**config.mk**
```make
export PLATFORM = ihp-sg13g2
export DESIGN_NAME = ffcp_tx_server_flat
export DESIGN_NICKNAME = d
export VERILOG_FILES = /design/src/rtl/ffcp_tx_server_if.sv /design/src/rtl/ffcp_tx_server.sv /design/src/flat_wrapper.sv
export SDC_FILE = /design/constraint.sdc
export NUM_CORES = 1
export LEC_CHECK = 0
export BUFFER_PORTS_ARGS = -buffer_cell sg13g2_buf_2
export CAP_MARGIN = 20
export CORE_ASPECT_RATIO = 1.75
export CORE_UTILIZATION = 53
export DETAILED_ROUTE_END_ITERATION = 6
export MAX_ROUTING_LAYER = Metal4
export PLACE_DENSITY = 0.82
export SETUP_SLACK_MARGIN = 0.05
export SYNTH_ARGS = -nofsm -noshare
export SYNTH_HDL_FRONTEND = slang
export SYNTH_SLANG_ARGS = --single-unit
```
**constraint.sdc**
```tcl
create_clock -name clk -period 4.3 [get_ports clk]
set_input_delay 0.645 -clock clk [delete_from_list [all_inputs] [get_ports clk]]
set_output_delay 0.645 -clock clk [all_outputs]
set_load 0.02 [all_outputs]
```
**src/rtl/ffcp_tx_server_if.sv**
```systemverilog
// Handshake bundle between the FFCP sender flow control and its neighbours
// (upstream buffer, ffcp_tx and ffcp_rx ack decode).
interface ffcp_tx_server_if #(
  parameter int unsigned FFCP_INDEX_LEN = 6
);
  logic                      syn_req;
  logic [FFCP_INDEX_LEN-1:0] wr_index;
  logic                      ack_inclk;
  logic [FFCP_INDEX_LEN-1:0] ack_index;
  logic                      tx_start;
  logic [1:0]                tx_type;
  logic [FFCP_INDEX_LEN-1:0] tx_index;
  logic                      tx_done;
  logic [FFCP_INDEX_LEN-1:0] base_index;
  logic                      synced;
  logic                      busy;

  modport master (
    output syn_req, wr_index, ack_inclk, ack_index, tx_done,
    input  tx_start, tx_type, tx_index, base_index, synced, busy
  );

  modport slave (
    input  syn_req, wr_index, ack_inclk, ack_index, tx_done,
    output tx_start, tx_type, tx_index, base_index, synced, busy
  );
endinterface

```
**src/rtl/ffcp_tx_server.sv**
```systemverilog
// FFCP sender flow control: SYN session open, fixed window go-back-N with cumulative
// acks and timeout rewind. Supplies packet type/index to ffcp_tx.
module ffcp_tx_server #(
  parameter int unsigned FFCP_INDEX_LEN  = 6,
  parameter int unsigned FFCP_WINDOW_LEN = 8,
  parameter int unsigned TIMEOUT_CYCLES  = 100000
) (
  input logic              clk,
  input logic              rst_n,
  ffcp_tx_server_if.slave  bus
);

  localparam int unsigned IdxW   = FFCP_INDEX_LEN;
  localparam int unsigned TimerW = $clog2(TIMEOUT_CYCLES + 1);

  localparam logic [IdxW:0]     WinLen     = (IdxW + 1)'(FFCP_WINDOW_LEN);
  localparam logic [TimerW-1:0] TimeoutVal = TimerW'(TIMEOUT_CYCLES);
  localparam logic [TimerW-1:0] TimerOne   = TimerW'(1);
  localparam logic [IdxW-1:0]   IdxOne     = IdxW'(1);
  localparam logic [1:0]        TypeSyn    = 2'd0;
  localparam logic [1:0]        TypeMsg    = 2'd1;

  typedef enum logic [1:0] {
    StIdle,
    StReady,
    StWaitDone
  } state_e;

  state_e            state_q, state_d;
  logic [IdxW-1:0]   base_q, base_d;
  logic [IdxW-1:0]   next_q, next_d;
  logic [IdxW-1:0]   high_q, high_d;
  logic [TimerW-1:0] timer_q, timer_d;
  logic              syn_pend_q, syn_pend_d;
  logic              synced_q, synced_d;
  logic              tx_start_q, tx_start_d;
  logic [1:0]        tx_type_q, tx_type_d;
  logic [IdxW-1:0]   tx_index_q, tx_index_d;

  logic [IdxW-1:0]   ack_dist;
  logic [IdxW-1:0]   in_flight;
  logic [IdxW-1:0]   send_dist;
  logic [IdxW-1:0]   launch_dist;
  logic              ack_valid;
  logic              open_session;
  logic              may_launch;
  logic              launch;

  always_comb begin
    state_d      = state_q;
    base_d       = base_q;
    next_d       = next_q;
    high_d       = high_q;
    timer_d      = timer_q;
    syn_pend_d   = syn_pend_q;
    synced_d     = synced_q;
    tx_start_d   = 1'b0;
    tx_type_d    = tx_type_q;
    tx_index_d   = tx_index_q;
    open_session = 1'b0;
    may_launch   = 1'b0;
    launch       = 1'b0;

    // All window arithmetic is distance from base, so index wrap is transparent.
    ack_dist  = bus.ack_index - base_q;
    in_flight = high_q - base_q;
    send_dist = next_q - base_q;
    ack_valid = (state_q != StIdle) && bus.ack_inclk &&
                (ack_dist != '0) && (ack_dist <= in_flight);

    unique case (state_q)
      StIdle: begin
        open_session = bus.syn_req;
        may_launch   = bus.syn_req;
      end
      StReady: begin
        open_session = bus.syn_req | syn_pend_q;
        may_launch   = 1'b1;
      end
      StWaitDone: begin
        if (bus.syn_req) syn_pend_d = 1'b1;
        if (bus.tx_done) state_d = StReady;
      end
      default: state_d = StIdle;
    endcase

    if (open_session) begin
      base_d     = '0;
      next_d     = '0;
      high_d     = '0;
      timer_d    = '0;
      synced_d   = 1'b0;
      syn_pend_d = 1'b0;
      state_d    = StReady;
    end else if (ack_valid) begin
      // A valid ack always beats a coincident timeout.
      base_d  = bus.ack_index;
      timer_d = '0;
      if (ack_dist > send_dist) next_d = bus.ack_index;
      if ((base_q == '0) && !synced_q) synced_d = 1'b1;
    end else if (base_q == high_q) begin
      timer_d = '0;
    end else if (timer_q != TimeoutVal) begin
      timer_d = timer_q + TimerOne;
    end else if (state_q == StReady) begin
      next_d  = base_q;
      timer_d = '0;
    end

    // Launch decision sees this cycle's ack/rewind so a freed window is used at once.
    launch_dist = next_d - base_d;
    if (may_launch) begin
      if (!synced_d && (next_d == '0)) begin
        launch    = 1'b1;
        tx_type_d = TypeSyn;
      end else if (synced_d && (next_d != bus.wr_index) &&
                   ({1'b0, launch_dist} < WinLen)) begin
        launch    = 1'b1;
        tx_type_d = TypeMsg;
      end
    end

    if (launch) begin
      tx_start_d = 1'b1;
      tx_index_d = next_d;
      next_d     = next_d + IdxOne;
      if ((next_d - base_d) > (high_d - base_d)) high_d = next_d;
      state_d = StWaitDone;
    end
  end

  always_ff @(posedge clk or negedge rst_n) begin
    if (!rst_n) begin
      state_q    <= StIdle;
      base_q     <= '0;
      next_q     <= '0;
      high_q     <= '0;
      timer_q    <= '0;
      syn_pend_q <= 1'b0;
      synced_q   <= 1'b0;
      tx_start_q <= 1'b0;
      tx_type_q  <= 2'd0;
      tx_index_q <= '0;
    end else begin
      state_q    <= state_d;
      base_q     <= base_d;
      next_q     <= next_d;
      high_q     <= high_d;
      timer_q    <= timer_d;
      syn_pend_q <= syn_pend_d;
      synced_q   <= synced_d;
      tx_start_q <= tx_start_d;
      tx_type_q  <= tx_type_d;
      tx_index_q <= tx_index_d;
    end
  end

  assign bus.tx_start   = tx_start_q;
  assign bus.tx_type    = tx_type_q;
  assign bus.tx_index   = tx_index_q;
  assign bus.base_index = base_q;
  assign bus.synced     = synced_q;
  assign bus.busy       = (state_q == StWaitDone);

endmodule

```
**src/flat_wrapper.sv**
```systemverilog
// flat-port wrapper written by rule: the top's interface ports become plain ports
module ffcp_tx_server_flat 
#(
  parameter int unsigned FFCP_INDEX_LEN  = 6,
  parameter int unsigned FFCP_WINDOW_LEN = 8,
  parameter int unsigned TIMEOUT_CYCLES  = 100000
)
  (clk, rst_n, bus_syn_req, bus_wr_index, bus_ack_inclk, bus_ack_index, bus_tx_done, bus_tx_start, bus_tx_type, bus_tx_index, bus_base_index, bus_synced, bus_busy);
  ffcp_tx_server_if #(.FFCP_INDEX_LEN(FFCP_INDEX_LEN)) bus_i ();
  input logic clk;
  input logic rst_n;
  input wire logic [$bits(bus_i.syn_req)-1:0] bus_syn_req;
  input wire logic [$bits(bus_i.wr_index)-1:0] bus_wr_index;
  input wire logic [$bits(bus_i.ack_inclk)-1:0] bus_ack_inclk;
  input wire logic [$bits(bus_i.ack_index)-1:0] bus_ack_index;
  input wire logic [$bits(bus_i.tx_done)-1:0] bus_tx_done;
  output wire logic [$bits(bus_i.tx_start)-1:0] bus_tx_start;
  output wire logic [$bits(bus_i.tx_type)-1:0] bus_tx_type;
  output wire logic [$bits(bus_i.tx_index)-1:0] bus_tx_index;
  output wire logic [$bits(bus_i.base_index)-1:0] bus_base_index;
  output wire logic [$bits(bus_i.synced)-1:0] bus_synced;
  output wire logic [$bits(bus_i.busy)-1:0] bus_busy;
  assign bus_i.syn_req = bus_syn_req;
  assign bus_i.wr_index = bus_wr_index;
  assign bus_i.ack_inclk = bus_ack_inclk;
  assign bus_i.ack_index = bus_ack_index;
  assign bus_i.tx_done = bus_tx_done;
  assign bus_tx_start = bus_i.tx_start;
  assign bus_tx_type = bus_i.tx_type;
  assign bus_tx_index = bus_i.tx_index;
  assign bus_base_index = bus_i.base_index;
  assign bus_synced = bus_i.synced;
  assign bus_busy = bus_i.busy;
  ffcp_tx_server #(.FFCP_INDEX_LEN(FFCP_INDEX_LEN), .FFCP_WINDOW_LEN(FFCP_WINDOW_LEN), .TIMEOUT_CYCLES(TIMEOUT_CYCLES)) u_core (.clk(clk), .rst_n(rst_n), .bus(bus_i));
endmodule
```
==> reports/qor.log, run 1 <==
INFO  sta            final.setup.tns=0ps
INFO  layout         fillerInstances=952
INFO  worst_setup_path worstRegToRegCells=21
INFO  drt            drt_pre_antenna_iters=4
INFO  synth          netlist_top_cells_count=71 x nor2_1, 55 x o21ai_1, 52 x xnor2_1, 47 x dfrbpq_1, 47 x nand2_1
INFO  sta            final-hold-violation-count=0
INFO  clock_network  clkLatencyLatePin=180ps
INFO  drt            first_iter_violations=718
INFO  worst_setup_path worstPathBufferInverterCount=5
INFO  layout         proportion_of_layout_cells_with_a_drive_suffix_above_1=7.825%
INFO  drt            vias=5573
INFO  floorplan      die_y=206.6um
INFO  floorplan      std_cell_rows=45
INFO  sta            timing_max_transition_violations_final=0
INFO  worst_setup_path critical_path_required=4360ps
INFO  outcome        outcome=finished, final reports clean
INFO  floorplan      die_area=27480um^2
INFO  synth          synth_sequential_area_ratio=25.83%
INFO  global_route   grt_busiest_layer=Metal2
INFO  synth          netlist_instances=693
INFO  worst_setup_path worst_path_depth=21
INFO  layout         antenna-diode-count=0
INFO  worst_setup_path rr_startpoint=u_core.bus.base_index[0]$_DFF_PN0_
INFO  floorplan      floorplan.initialDensity=53.79%
INFO  sta            slew-limit-headroom=84.63%
INFO  clock_network  cts_max_level=3
INFO  floorplan      well_tap_count=0
INFO  synth          synth-seq-cells=47
INFO  sta            post_route_fraction_of_the_period_consumed_by_the_critical_path=95.60%
INFO  sta            setup_viol_count_final=0
INFO  global_route   gr-usage-metal3=11.82%
INFO  clock_network  tritoncts_clock_tree=done
INFO  sta            fmaxAchievable=0.2433GHz
INFO  min_path       whs_path_depth=2
INFO  floorplan      io-pin-count=34
INFO  synth          synthDominantCellAreaShare=25.83%
INFO  worst_setup_path startpoint_type=input port
INFO  drt            routed_wirelength=21990um
INFO  worst_setup_path critical_path.max_stage_delay=280ps
INFO  worst_setup_path critPathKind=input port to register
INFO  job            max-cap-violations=0
INFO  global_route   groute.layer.metal4.usage=2.861%
INFO  placed_design  gp_congestion=0.7493
INFO  min_path       hold_class=register to register
INFO  global_route   grt_first_pass_wirelength=33270um
INFO  layout         areaGrowthSynthToFinish=6.777%
INFO  floorplan      die_width=133.0um
INFO  global_route   globalRouteTotalUtil=15.15%
INFO  worst_setup_path critPathMaxFanout=8
INFO  global_route   grt_overflow_total=0
INFO  synth          warnings_synthesis=1
INFO  drt            drcViolationCount=0
INFO  synth          yosys.cell_count.top_type=nor2_1
INFO  worst_setup_path worst-endpoint-arrival=4170ps
INFO  sta            final_layout_worst_hold_slack=294.2ps
INFO  min_path       timing.hold.worst.start=u_core.bus.tx_index[3]$_DFFE_PN0P_
INFO  floorplan      core_area=16570um^2
INFO  worst_setup_path cpLargestDelayFamily=simple AND/OR/NAND/NOR gates
INFO  drt            antenna_violating_nets_left=0
INFO  min_path       hold-path-endpoint=u_core.bus.tx_index[3]$_DFFE_PN0P_
INFO  clock_network  clkSlewWorstSetupHoldPaths=30ps
INFO  global_route   initial_antenna_violation_count=0
INFO  layout         instances_no_fill=754
INFO  sta            max_slew.worst_pin.slew=385.4ps
INFO  layout         final_core_utilization=57.44%
INFO  global_route   largest_net_degree_at_the_start_of_global_routing=9
INFO  clock_network  cts_sinks=47
INFO  synth          synth.net_count=710
INFO  placed_design  numPlacedInstances=741
INFO  clock_network  clk_root_buffer_cell=buf_8
INFO  worst_setup_path ff2ff_setup_slack=300ps
INFO  placed_design  place.port_buffers=32
INFO  clock_network  clk_path_buf_depth=2
INFO  global_route   grt_util_metal2=31.85%
INFO  worst_setup_path setup.worst_path.end_class=register
INFO  layout         final_nets=772
INFO  sta            timing.final.crit_period=4111ps
INFO  sta            number_of_max_fanout_violations_in_the_final_report=0
INFO  global_route   grt_pass1_vias=4977
INFO  drt            routed_wire_length_per_instance=29.16um
INFO  synth          post_synth.cell_area_avg=12.87um^2
INFO  worst_setup_path cp_slowest_cell=or3_2
INFO  synth          synth.cell_area=8916um^2
INFO  worst_setup_path regToRegEndpoint=u_core.bus.tx_index[1]$_DFFE_PN0P_
INFO  worst_setup_path timing.critical_path.cells=buf_2 -> buf_1 -> inv_1 -> nor2_1 -> o21ai_1 -> a221oi_1 -> nor3_2 -> a221oi_1 -> nor4_2 -> or3_2 -> nor3_2 -> nand3b_1 -> nand4_1 -> a21o_1 -> a221oi_1 -> o21ai_1 -> a22oi_1 -> nand2_2 -> buf_1 -> inv_2 -> mux2_1
INFO  synth          synth_top_flop_cell=dfrbpq_1
INFO  worst_setup_path path_common_cell=a221oi_1
INFO  sta            fin_skew=3.418ps
INFO  synth          post_synth_top_area_cell=dfrbpq_1
INFO  placed_design  place.detailed.hpwl=18060um
INFO  synth          ys_top_cells_by_area=dfrbpq_1 26%, xnor2_1 8.5%, mux2_1 5.9%
INFO  synth          number_of_distinct_library_cell_variants_in_the_gate_level_netlist_after_synthesis=35
INFO  drt            vias_per_cell=7.391
INFO  clock_network  tritoncts.num_buffers=9
-- worst reg2reg max path, stage by stage, from the launching register on --
cell	delay (ps)
dfrbpq_1	240
buf_2	170
nand2b_1	200
a221oi_1	300
nor4_1	110
nor3_1	210
xnor2_1	130
mux2_1	130
or4_1	220
and3_1	90
buf_1	150
nor3_2	230
nand3b_1	160
nand4_1	270
a21o_1	200
a221oi_1	150
o21ai_1	120
a22oi_1	150
nand2_2	140
buf_1	180
inv_2	130
mux2_1	190
-- timing repair --
item / in CTS / in global routing
setup buffers: 0 / 3
endpoints found under the hold margin: 0 / 0
setup endpoints to repair: 0 / 12
gates resized for setup: 0 / 2
hold buffers: 0 / 0
-- sequential cells by signal (all words and copies together), names as in the netlist, 2 cells and up --
signal and flops:
u_core.timer_q 17, u_core.high_q 6, u_core.state_q 2, u_core.next_q 6, u_core.bus.tx_index 6, u_core.bus.base_index 6
-- per-stage QoR --
stage,cell area (um^2),worst slack [ps]
6_report,9520,189.2
5_1_grt,9520,-25.87
4_1_cts,9462,198.4
3_5_place_dp,9244,4.810
3_3_place_gp,9244,142.5
2_1_floorplan,8916,702.0
-- per-layer routing --
layer / share of wire [%] / wire length [um]
Metal3: 33 / 7298
Metal4: 18 / 3976
Metal2: 49 / 10710
Metal5: 0 / 0
-- kinds of logic (layout without fill, tap and decap cells) --
group	after synthesis	after routing	synth area share [%]
AND/OR/NAND/NOR	320	320	32.93
AO/OA/AOI/OAI	143	143	16.81
buffers and inverters	83	144	7.062
XOR/XNOR	70	70	11.40
flip-flops	47	47	25.83
multiplexers	29	29	5.902
other	1	1	0.08140
-- worst max-delay path by stage --
stage	start	to	slack (ps)
6_report	bus_ack_index[1]	u_core.bus.tx_index[1]$_DFFE_PN0P_	190
5_1_grt	bus_ack_index[1]	u_core.next_q[2]$_DFF_PN0_	-30
4_1_cts	bus_ack_index[1]	u_core.high_q[1]$_DFF_PN0_	200
3_5_place_dp	bus_ack_index[1]	u_core.high_q[1]$_DFF_PN0_	5
3_3_place_gp	bus_ack_index[1]	u_core.high_q[3]$_DFF_PN0_	140
2_1_floorplan	bus_ack_index[2]	u_core.high_q[3]$_DFF_PN0_	700
-- final cells by class --
| cell class | count | area (um^2) | share of cell area, % |
|---|---|---|---|
| flip-flops and latches | 47 | 2302 | 24.19 |
| clock buffers | 9 | 212.3 | 2.230 |
| clock inverters | 1 | 5.443 | 0.05718 |
| tie cells | 1 | 7.258 | 0.07623 |
| repair buffers | 103 | 843.7 | 8.862 |
| inverters | 31 | 170.6 | 1.792 |
| multi-input cells | 562 | 5978 | 62.80 |
-- cells in the final DEF (no fill, tap or decap) --
cell type and n:
nor2_1 71, buf_1 66, o21ai_1 55, xnor2_1 52, nand2_1 47, dfrbpq_1 47
a21oi_1 40, buf_2 35, nand3_1 34, inv_1 31, mux2_1 29, nand2b_1 26
nor3_1 24, a221oi_1 23, nor4_1 22, xor2_1 18, and2_1 18, a21o_1 15
nand4_1 15, nor2b_1 14, buf_8 11, or2_1 9, and3_1 9, a22oi_1 9
or3_1 9, nor3_2 5, or4_1 5, nand3b_1 5, nor2b_2 2, nand2_2 2
a21oi_2 1, nor4_2 1, or3_2 1, inv_2 1, and4_1 1, tielo 1
Power of run 1 is not shown: default switching activity piles up to over one toggle a cycle in this logic, so the estimate is an artifact.
==> inputs of run 2 (changes only) <==
--- a/config.mk
+++ b/config.mk
@@ -6,4 +6,5 @@
 export NUM_CORES = 1
 export LEC_CHECK = 0
+export ABC_AREA = 1
 export BUFFER_PORTS_ARGS = -buffer_cell sg13g2_buf_2
 export CAP_MARGIN = 20
@@ -12,5 +13,5 @@
 export DETAILED_ROUTE_END_ITERATION = 6
 export MAX_ROUTING_LAYER = Metal4
-export PLACE_DENSITY = 0.82
+export PLACE_DENSITY = 0.83
 export SETUP_SLACK_MARGIN = 0.05
 export SYNTH_ARGS = -nofsm -noshare
==> constraint.sdc (replaced) <==
create_clock -name clk -period 4.3 [get_ports clk]
set_input_delay 0.645 -clock clk [delete_from_list [all_inputs] [get_ports clk]]
set_output_delay 0.645 -clock clk [all_outputs]
set_load 0.05 [all_outputs]
==> run 2 against run 1 <==
Via count is 25% lower. Clock skew up 1.9 ps. Utilization is 0.81 points lower. Flip-flop and latch count unchanged. Area after synthesis fell by 15%. Final area fell by 17%. Critical path type unchanged. Largest cell class unchanged.
==> reports/qor.log, run 2 <==
INFO  clock_network  cts_resized=0 [unchanged]
INFO  layout         final_cell_mix=147 x nand2_1, 80 x inv_1, 76 x nor2_1, 47 x dfrbpq_1, 44 x nand3_1
INFO  synth          synth_sequential_area_ratio=30.56% [+4.7 points]
INFO  clock_network  clkLatencyLatePin=170ps [about the same]
INFO  floorplan      core_area=13910um^2 [-16%]
INFO  worst_setup_path startpoint_type=input port
INFO  placed_design  preCtsSetupSlack=457.4ps [+452.6 ps]
INFO  placed_design  placed_cell_area=7660um^2 [-17%]
INFO  drt            vias_per_cell=6.174 [-16%]
INFO  clock_network  postCtsSetupRepairBufs=0 [unchanged]
INFO  synth          post_synth_top_area_cell=dfrbpq_1
INFO  power_and_ir_drop p_clk_share=8.9%
INFO  drt            first_iter_violations=307 [-57%]
INFO  floorplan      die_y=192.7um [-6.7%]
INFO  drt            drt_pre_antenna_iters=5 [+1]
INFO  synth          synth-seq-cells=47 [unchanged]
INFO  sta            final-hold-violation-count=0 [unchanged]
INFO  global_route   initial_antenna_violation_count=0 [unchanged]
INFO  power_and_ir_drop share_seq_of_total_power=28.1%
INFO  worst_setup_path critical_path.max_stage_delay=380ps [+100 ps]
INFO  worst_setup_path critical_path_required=4330ps [-30 ps]
INFO  global_route   grt_overflow_total=0 [unchanged]
INFO  worst_setup_path setup.worst_path.end_class=register
INFO  placed_design  numPlacedInstances=670 [-9.6%]
INFO  synth          netlist_instances=640 [-7.6%]
INFO  synth          synth.net_count=657 [-7.5%]
INFO  sta            number_of_max_fanout_violations_in_the_final_report=0 [unchanged]
INFO  clock_network  clkSlewWorstSetupHoldPaths=30ps [about the same]
INFO  layout         fin_area=7878um^2 [-17%]
INFO  sta            post_route_fraction_of_the_period_consumed_by_the_critical_path=85.52% [-10 points]
INFO  clock_network  cts_max_level=3 [unchanged]
INFO  drt            antenna_violating_nets_left=0 [unchanged]
INFO  power_and_ir_drop design_power_total=2.881mW
INFO  synth          netlist_top_cells_count=147 x nand2_1, 79 x inv_1, 76 x nor2_1, 47 x dfrbpq_1, 44 x nand3_1
INFO  synth          ys_top_cells_by_area=dfrbpq_1 31%, nand2_1 14%, nor2_1 7.3%
INFO  floorplan      std_cell_rows=41 [-8.9%]
INFO  worst_setup_path worst-endpoint-arrival=3710ps [-460 ps]
INFO  layout         final_nets=698 [-9.6%]
INFO  power_and_ir_drop fraction_of_power_spent_switching_nets=47.01%
INFO  synth          synthDominantCellAreaShare=30.56% [+4.7 points]
INFO  placed_design  gp_congestion=0.6118 [-18%]
INFO  worst_setup_path critPathMaxFanout=8 [unchanged]
INFO  clock_network  cts_sinks=47 [unchanged]
INFO  global_route   grt_first_pass_wirelength=23100um [-31%]
INFO  sta            final.setup.tns=0ps [unchanged]
INFO  drt            drcViolationCount=0 [unchanged]
INFO  synth          synth_top_flop_cell=dfrbpq_1
INFO  sta            fmaxAchievable=0.2719GHz [+12%]
INFO  outcome        outcome=finished, final reports clean
INFO  sta            max_slew.worst_pin.slew=464.6ps [+79.24 ps]
INFO  drt            vias=4198 [-25%]
INFO  clock_network  tritoncts.num_buffers=9 [unchanged]
INFO  worst_setup_path cp_slowest_cell=o21ai_1
INFO  sta            timing_max_transition_violations_final=0 [unchanged]
INFO  sta            slew-limit-headroom=81.47% [-3.2 points]
INFO  synth          post_synth.cell_area_avg=11.77um^2 [-8.5%]
INFO  clock_network  clk_path_buf_depth=2 [unchanged]
INFO  job            max-cap-violations=0 [unchanged]
INFO  sta            setup_viol_count_final=0 [unchanged]
INFO  synth          number_of_distinct_library_cell_variants_in_the_gate_level_netlist_after_synthesis=33 [-5.7%]
INFO  floorplan      die_width=125.1um [-5.9%]
INFO  floorplan      floorplan.initialDensity=54.17% [+0.37 points]
INFO  layout         instances_no_fill=680 [-9.8%]
INFO  synth          warnings_synthesis=1 [unchanged]
INFO  layout         antenna-diode-count=0 [unchanged]
INFO  layout         top_register=u_core.timer_q
INFO  power_and_ir_drop power.leakage=408.5nW
INFO  global_route   grt_pass1_vias=3891 [-22%]
INFO  worst_setup_path critPathKind=input port to register
INFO  sta            timing.final.crit_period=3677ps [-433.5 ps]
INFO  synth          yosys.cell_count.top_type=nand2_1
INFO  layout         proportion_of_layout_cells_with_a_drive_suffix_above_1=15.00% [+7.2 points]
INFO  clock_network  tritoncts_clock_tree=done
INFO  power_and_ir_drop p_per_area=365.7nW/um^2
INFO  global_route   largest_net_degree_at_the_start_of_global_routing=9 [unchanged]
INFO  placed_design  place.port_buffers=32 [unchanged]
INFO  sta            final_ws_setup=622.7ps [+433.5 ps]
INFO  layout         final_core_utilization=56.63% [-0.81 points]
INFO  power_and_ir_drop netSwitchingPower=1.355mW
INFO  placed_design  place.detailed.hpwl=11970um [-34%]
INFO  floorplan      io-pin-count=34 [unchanged]
INFO  power_and_ir_drop share_of_total_power_in_combinational_logic=63.0%
INFO  layout         largest_register_ffs=17 [unchanged]
INFO  sta            fin_skew=5.289ps [+1.870 ps]
INFO  clock_network  clk_root_buffer_cell=buf_8
INFO  sta            rsz0062_at_grt=no
INFO  clock_network  cts_hold_buf=0 [unchanged]
INFO  min_path       hold_class=register to register
INFO  drt            routed_wire_length_per_instance=20.89um [-28%]
INFO  power_and_ir_drop cell_internal_pwr=1.526mW
INFO  power_and_ir_drop ir_drop=3.304mV
INFO  floorplan      well_tap_count=0 [unchanged]
INFO  synth          synth.cell_area=7535um^2 [-15%]
INFO  layout         areaGrowthSynthToFinish=4.551%
INFO  layout         mostFrequentLayoutCell=nand2_1
INFO  worst_setup_path path_common_cell=nand2_1
INFO  drt            routed_wirelength=14200um [-35%]
INFO  floorplan      die_area=24120um^2 [-12%]
INFO  global_route   globalRouteTotalUtil=11.75% [-3.4 points]
INFO  sta            final_layout_worst_hold_slack=269.0ps [-25.17 ps]
## run 2: worst max-delay path, delay by kind of cell
kind	cells	cell delay [ps]
simple gates	19	1700
buf+inv	6	670
compound gates	5	690
## run 2: power by group through the flow
stage	sequential [mW]	combinational (mW)	clock, mW
after CTS	0.811	1.79	0.265
after global placement	0.813	1.73	0
after global routing	0.819	2.00	0.276
final	0.810	1.81	0.257
after floorplan	0.870	1.39	0
after detailed placement	0.816	1.78	0
## run 2: path summary, 6_finish.rpt
path	from	cells after the start	slack [ps]	endpoint
max in group asynchronous	rst_n	5	2740	u_core.bus.base_index[1]$_DFF_PN0_
max	bus_ack_index[1]	30	620	u_core.bus.tx_index[2]$_DFFE_PN0P_
min	u_core.timer_q[0]$_DFFE_PN0P_	1	270	u_core.timer_q[0]$_DFFE_PN0P_
min in group asynchronous	rst_n	1	670	u_core.timer_q[1]$_DFFE_PN0P_
min reg2reg	u_core.timer_q[0]$_DFFE_PN0P_	1	270	u_core.timer_q[0]$_DFFE_PN0P_
max reg2reg	u_core.bus.base_index[1]$_DFF_PN0_	26	740	u_core.bus.tx_index[2]$_DFFE_PN0P_
## run 2: area by class of cell
cell class,instances,area (um^2)
flip-flops and latches,47,2302
repair buffers,50,420.9
clock buffers,9,212.3
multi-input cells,486,4445
tie cells,1,7.258
clock inverters,1,5.443
inverters,86,484.4
fillers,818,6033
## run 2: cells by family (layout without fill, tap and decap cells)
| family | Yosys count | after routing | synth area share [%] |
|---|---|---|---|
| buffers and inverters | 106 | 146 | 10.35 |
| other | 1 | 1 | 0.09632 |
| flip-flops | 47 | 47 | 30.56 |
| XOR/XNOR | 47 | 47 | 9.054 |
| AND/OR/NAND/NOR | 366 | 366 | 40.53 |
| AO/OA/AOI/OAI | 72 | 72 | 9.173 |
| multiplexers | 1 | 1 | 0.2408 |
## run 2: per-layer routing
| layer | wire (um) | vias up | GRT usage, % |
|---|---|---|---|
| Metal1 | - | 2126 | - |
| Metal2 | 7797 | 1856 | 25.18 |
| Metal3 | 4992 | 216 | 10.22 |
| Metal4 | 1412 | 0 | 0.3783 |
| Metal5 | 0 | - | - |
Note: power is estimated with default switching activity, not from simulation.
==> inputs of run 3 (changes only) <==
- BUFFER_PORTS_ARGS: -buffer_cell sg13g2_buf_2 -> unset
- DONT_BUFFER_PORTS: unset -> 1
- PLACE_DENSITY: 0.83 -> 0.8
==> run 3 against run 2 <==
Via count down 4.0%. Global-route usage increased by 0.17 points. First-iteration DRC count rose by 17%. Hold slack better by 2.9 ps. Register-to-register slack got worse by 120 ps. Clock skew hardly changed. Clock-buffer cell count unchanged. Final cell count down 5.4%. Flip-flop and latch count unchanged. Worst setup slack got worse by 5.9 ps. Sequential share of layout area rose by 1.3 points.
==> reports/qor.log, run 3 (synthesis results as in run 2) <==
INFO  outcome        outcome=finished, final reports clean
INFO  sta            number_of_max_fanout_violations_in_the_final_report=0 [unchanged]
INFO  layout         final_cell_mix=147 x nand2_1, 80 x inv_1, 76 x nor2_1, 47 x dfrbpq_1, 44 x nand3_1
INFO  layout         ff_latch_area=2302um^2 [unchanged]
INFO  sta            setup_viol_count_final=0 [unchanged]
INFO  sta            post_route_fraction_of_the_period_consumed_by_the_critical_path=85.66% [+0.14 points]
INFO  floorplan      core_area=13910um^2 [unchanged]
INFO  clock_network  cts_hold_buf=0 [unchanged]
INFO  clock_network  clk_root_buffer_cell=buf_8
INFO  layout         antenna-diode-count=0 [unchanged]
INFO  min_path       hold_class=register to register
INFO  clock_network  cts_sinks=47 [unchanged]
INFO  sta            final.setup.tns=0ps [unchanged]
INFO  floorplan      die_width=125.1um [unchanged]
INFO  drt            drcViolationCount=0 [unchanged]
INFO  floorplan      std_cell_rows=41 [unchanged]
INFO  sta            fmaxAchievable=0.2715GHz [-0.16%]
INFO  placed_design  place.detailed.hpwl=12100um [+1.1%]
INFO  layout         top_register=u_core.timer_q
INFO  floorplan      well_tap_count=0 [unchanged]
INFO  global_route   grt_first_pass_wirelength=23050um [-0.25%]
INFO  layout         largest_register_ffs=17 [unchanged]
INFO  sta            max_slew.worst_pin.slew=609.0ps [+144.4 ps]
INFO  drt            drt_pre_antenna_iters=4 [-1]
INFO  layout         fillerInstances=834 [+2.0%]
INFO  global_route   globalRouteTotalUtil=11.92% [+0.17 points]
INFO  placed_design  place.port_buffers=0 [-100%]
INFO  drt            first_iter_violations=358 [+17%]
INFO  drt            vias_per_cell=6.264 [+1.5%]
INFO  sta            timing.final.crit_period=3683ps [+5.883 ps]
INFO  global_route   initial_antenna_violation_count=0 [unchanged]
INFO  drt            routed_wire_length_per_instance=22.56um [+8.0%]
INFO  worst_setup_path cp_slowest_cell=dfrbpq_1
INFO  floorplan      die_y=192.7um [unchanged]
INFO  layout         areaGrowthSynthToFinish=0.2167%
INFO  worst_setup_path setup.worst_path.end_class=register
INFO  clock_network  clkSlewWorstSetupHoldPaths=30ps [about the same]
INFO  sta            slew-limit-headroom=75.71% [-5.8 points]
INFO  global_route   grt_pass1_vias=3773 [-3.0%]
INFO  worst_setup_path critPathMaxFanout=8 [unchanged]
INFO  clock_network  clk_path_buf_depth=2 [unchanged]
INFO  worst_setup_path critPathKind=register to register
INFO  sta            fin_skew=5.487ps [+0.1983 ps]
INFO  drt            antenna_violating_nets_left=0 [unchanged]
INFO  clock_network  tritoncts.num_buffers=9 [unchanged]
INFO  clock_network  cts_resized=0 [unchanged]
INFO  clock_network  postCtsSetupRepairBufs=0 [unchanged]
INFO  worst_setup_path critical_path.max_stage_delay=380ps [about the same]
INFO  floorplan      io-pin-count=34 [unchanged]
INFO  sta            final-hold-violation-count=0 [unchanged]
INFO  layout         proportion_of_layout_cells_with_a_drive_suffix_above_1=10.89% [-4.1 points]
INFO  worst_setup_path worst-endpoint-arrival=3740ps [+30 ps]
INFO  clock_network  clkLatencyLatePin=170ps [about the same]
INFO  clock_network  tritoncts_clock_tree=done
INFO  job            max-cap-violations=0 [unchanged]
INFO  layout         multiInputGateArea=4445um^2 [unchanged]
INFO  worst_setup_path startpoint_type=register
INFO  sta            rsz0062_at_grt=no
INFO  drt            vias=4028 [-4.0%]
INFO  clock_network  cts_max_level=3 [unchanged]
INFO  sta            final_ws_setup=616.8ps [-5.883 ps]
INFO  worst_setup_path path_common_cell=nand2_1
INFO  floorplan      floorplan.initialDensity=54.17% [unchanged]
INFO  placed_design  preCtsSetupSlack=618.2ps [+160.8 ps]
INFO  worst_setup_path critical_path_required=4350ps [+20 ps]
INFO  floorplan      die_area=24120um^2 [unchanged]
INFO  layout         mostFrequentLayoutCell=nand2_1
INFO  drt            routed_wirelength=14500um [+2.1%]
INFO  layout         final_nets=661 [-5.3%]
INFO  sta            timing_max_transition_violations_final=0 [unchanged]
INFO  global_route   largest_net_degree_at_the_start_of_global_routing=48 [+39]
INFO  placed_design  gp_congestion=0.6098 [-0.33%]
INFO  global_route   grt_overflow_total=0 [unchanged]
run 3: cell count changes in the layout (fill, tap and decap cells not counted):
cell   before  now
buf_2      32    0
buf_1      18   13
run 3: through the flow:
stage          area (um^2)  hold slack (ps)  utilization (%)  instances
4_1_cts               7552            272.2            54.28        643
3_3_place_gp          7334            258.6            52.72        633
5_1_grt               7552            292.3            54.28        643
6_report              7552            271.9            54.28        643
2_1_floorplan         7535            246.3                -        640
3_5_place_dp          7334            265.5            52.72        633
run 3: final cells by class:
| cell class | count | area share, % |
|---|---|---|
| tie | 1 | 0.09611 |
| multi-input combinational | 486 | 58.87 |
| inverter | 86 | 6.415 |
| timing repair buffer | 13 | 1.249 |
| clock buffer | 9 | 2.811 |
| clock inverter | 1 | 0.07208 |
| sequential | 47 | 30.49 |
run 3: routing by layer:
| layer | vias up | wire (um) | track usage (%) |
|---|---|---|---|
| Metal1 | 2056 | - | - |
| Metal2 | 1798 | 8013 | 25.10 |
| Metal3 | 174 | 5159 | 10.28 |
| Metal4 | 0 | 1331 | 0.9556 |
| Metal5 | - | 0 | - |
run 3: final timing paths:
path | cells past startpoint | start | slack, ps | end
min in group asynchronous | 0 | rst_n | 570 | u_core.timer_q[4]$_DFFE_PN0P_
max reg2reg | 28 | u_core.bus.base_index[1]$_DFF_PN0_ | 620 | u_core.high_q[4]$_DFF_PN0_
max | 28 | u_core.bus.base_index[1]$_DFF_PN0_ | 620 | u_core.high_q[4]$_DFF_PN0_
min reg2reg | 1 | u_core.timer_q[0]$_DFFE_PN0P_ | 270 | u_core.timer_q[0]$_DFFE_PN0P_
max in group asynchronous | 0 | rst_n | 3700 | u_core.next_q[1]$_DFF_PN0_
min | 1 | u_core.timer_q[0]$_DFFE_PN0P_ | 270 | u_core.timer_q[0]$_DFFE_PN0P_
run 3: critical path, delay by kind of cell (launching register included):
kind | cells | cell delay (ps)
DFF | 1 | 380
and+or+nand+nor | 16 | 1380
buffers and inverters | 4 | 660
AOI/OAI and AO/OA | 6 | 770
xor gates and xnor gates | 2 | 380
Power of run 3 is left out for the same reason.
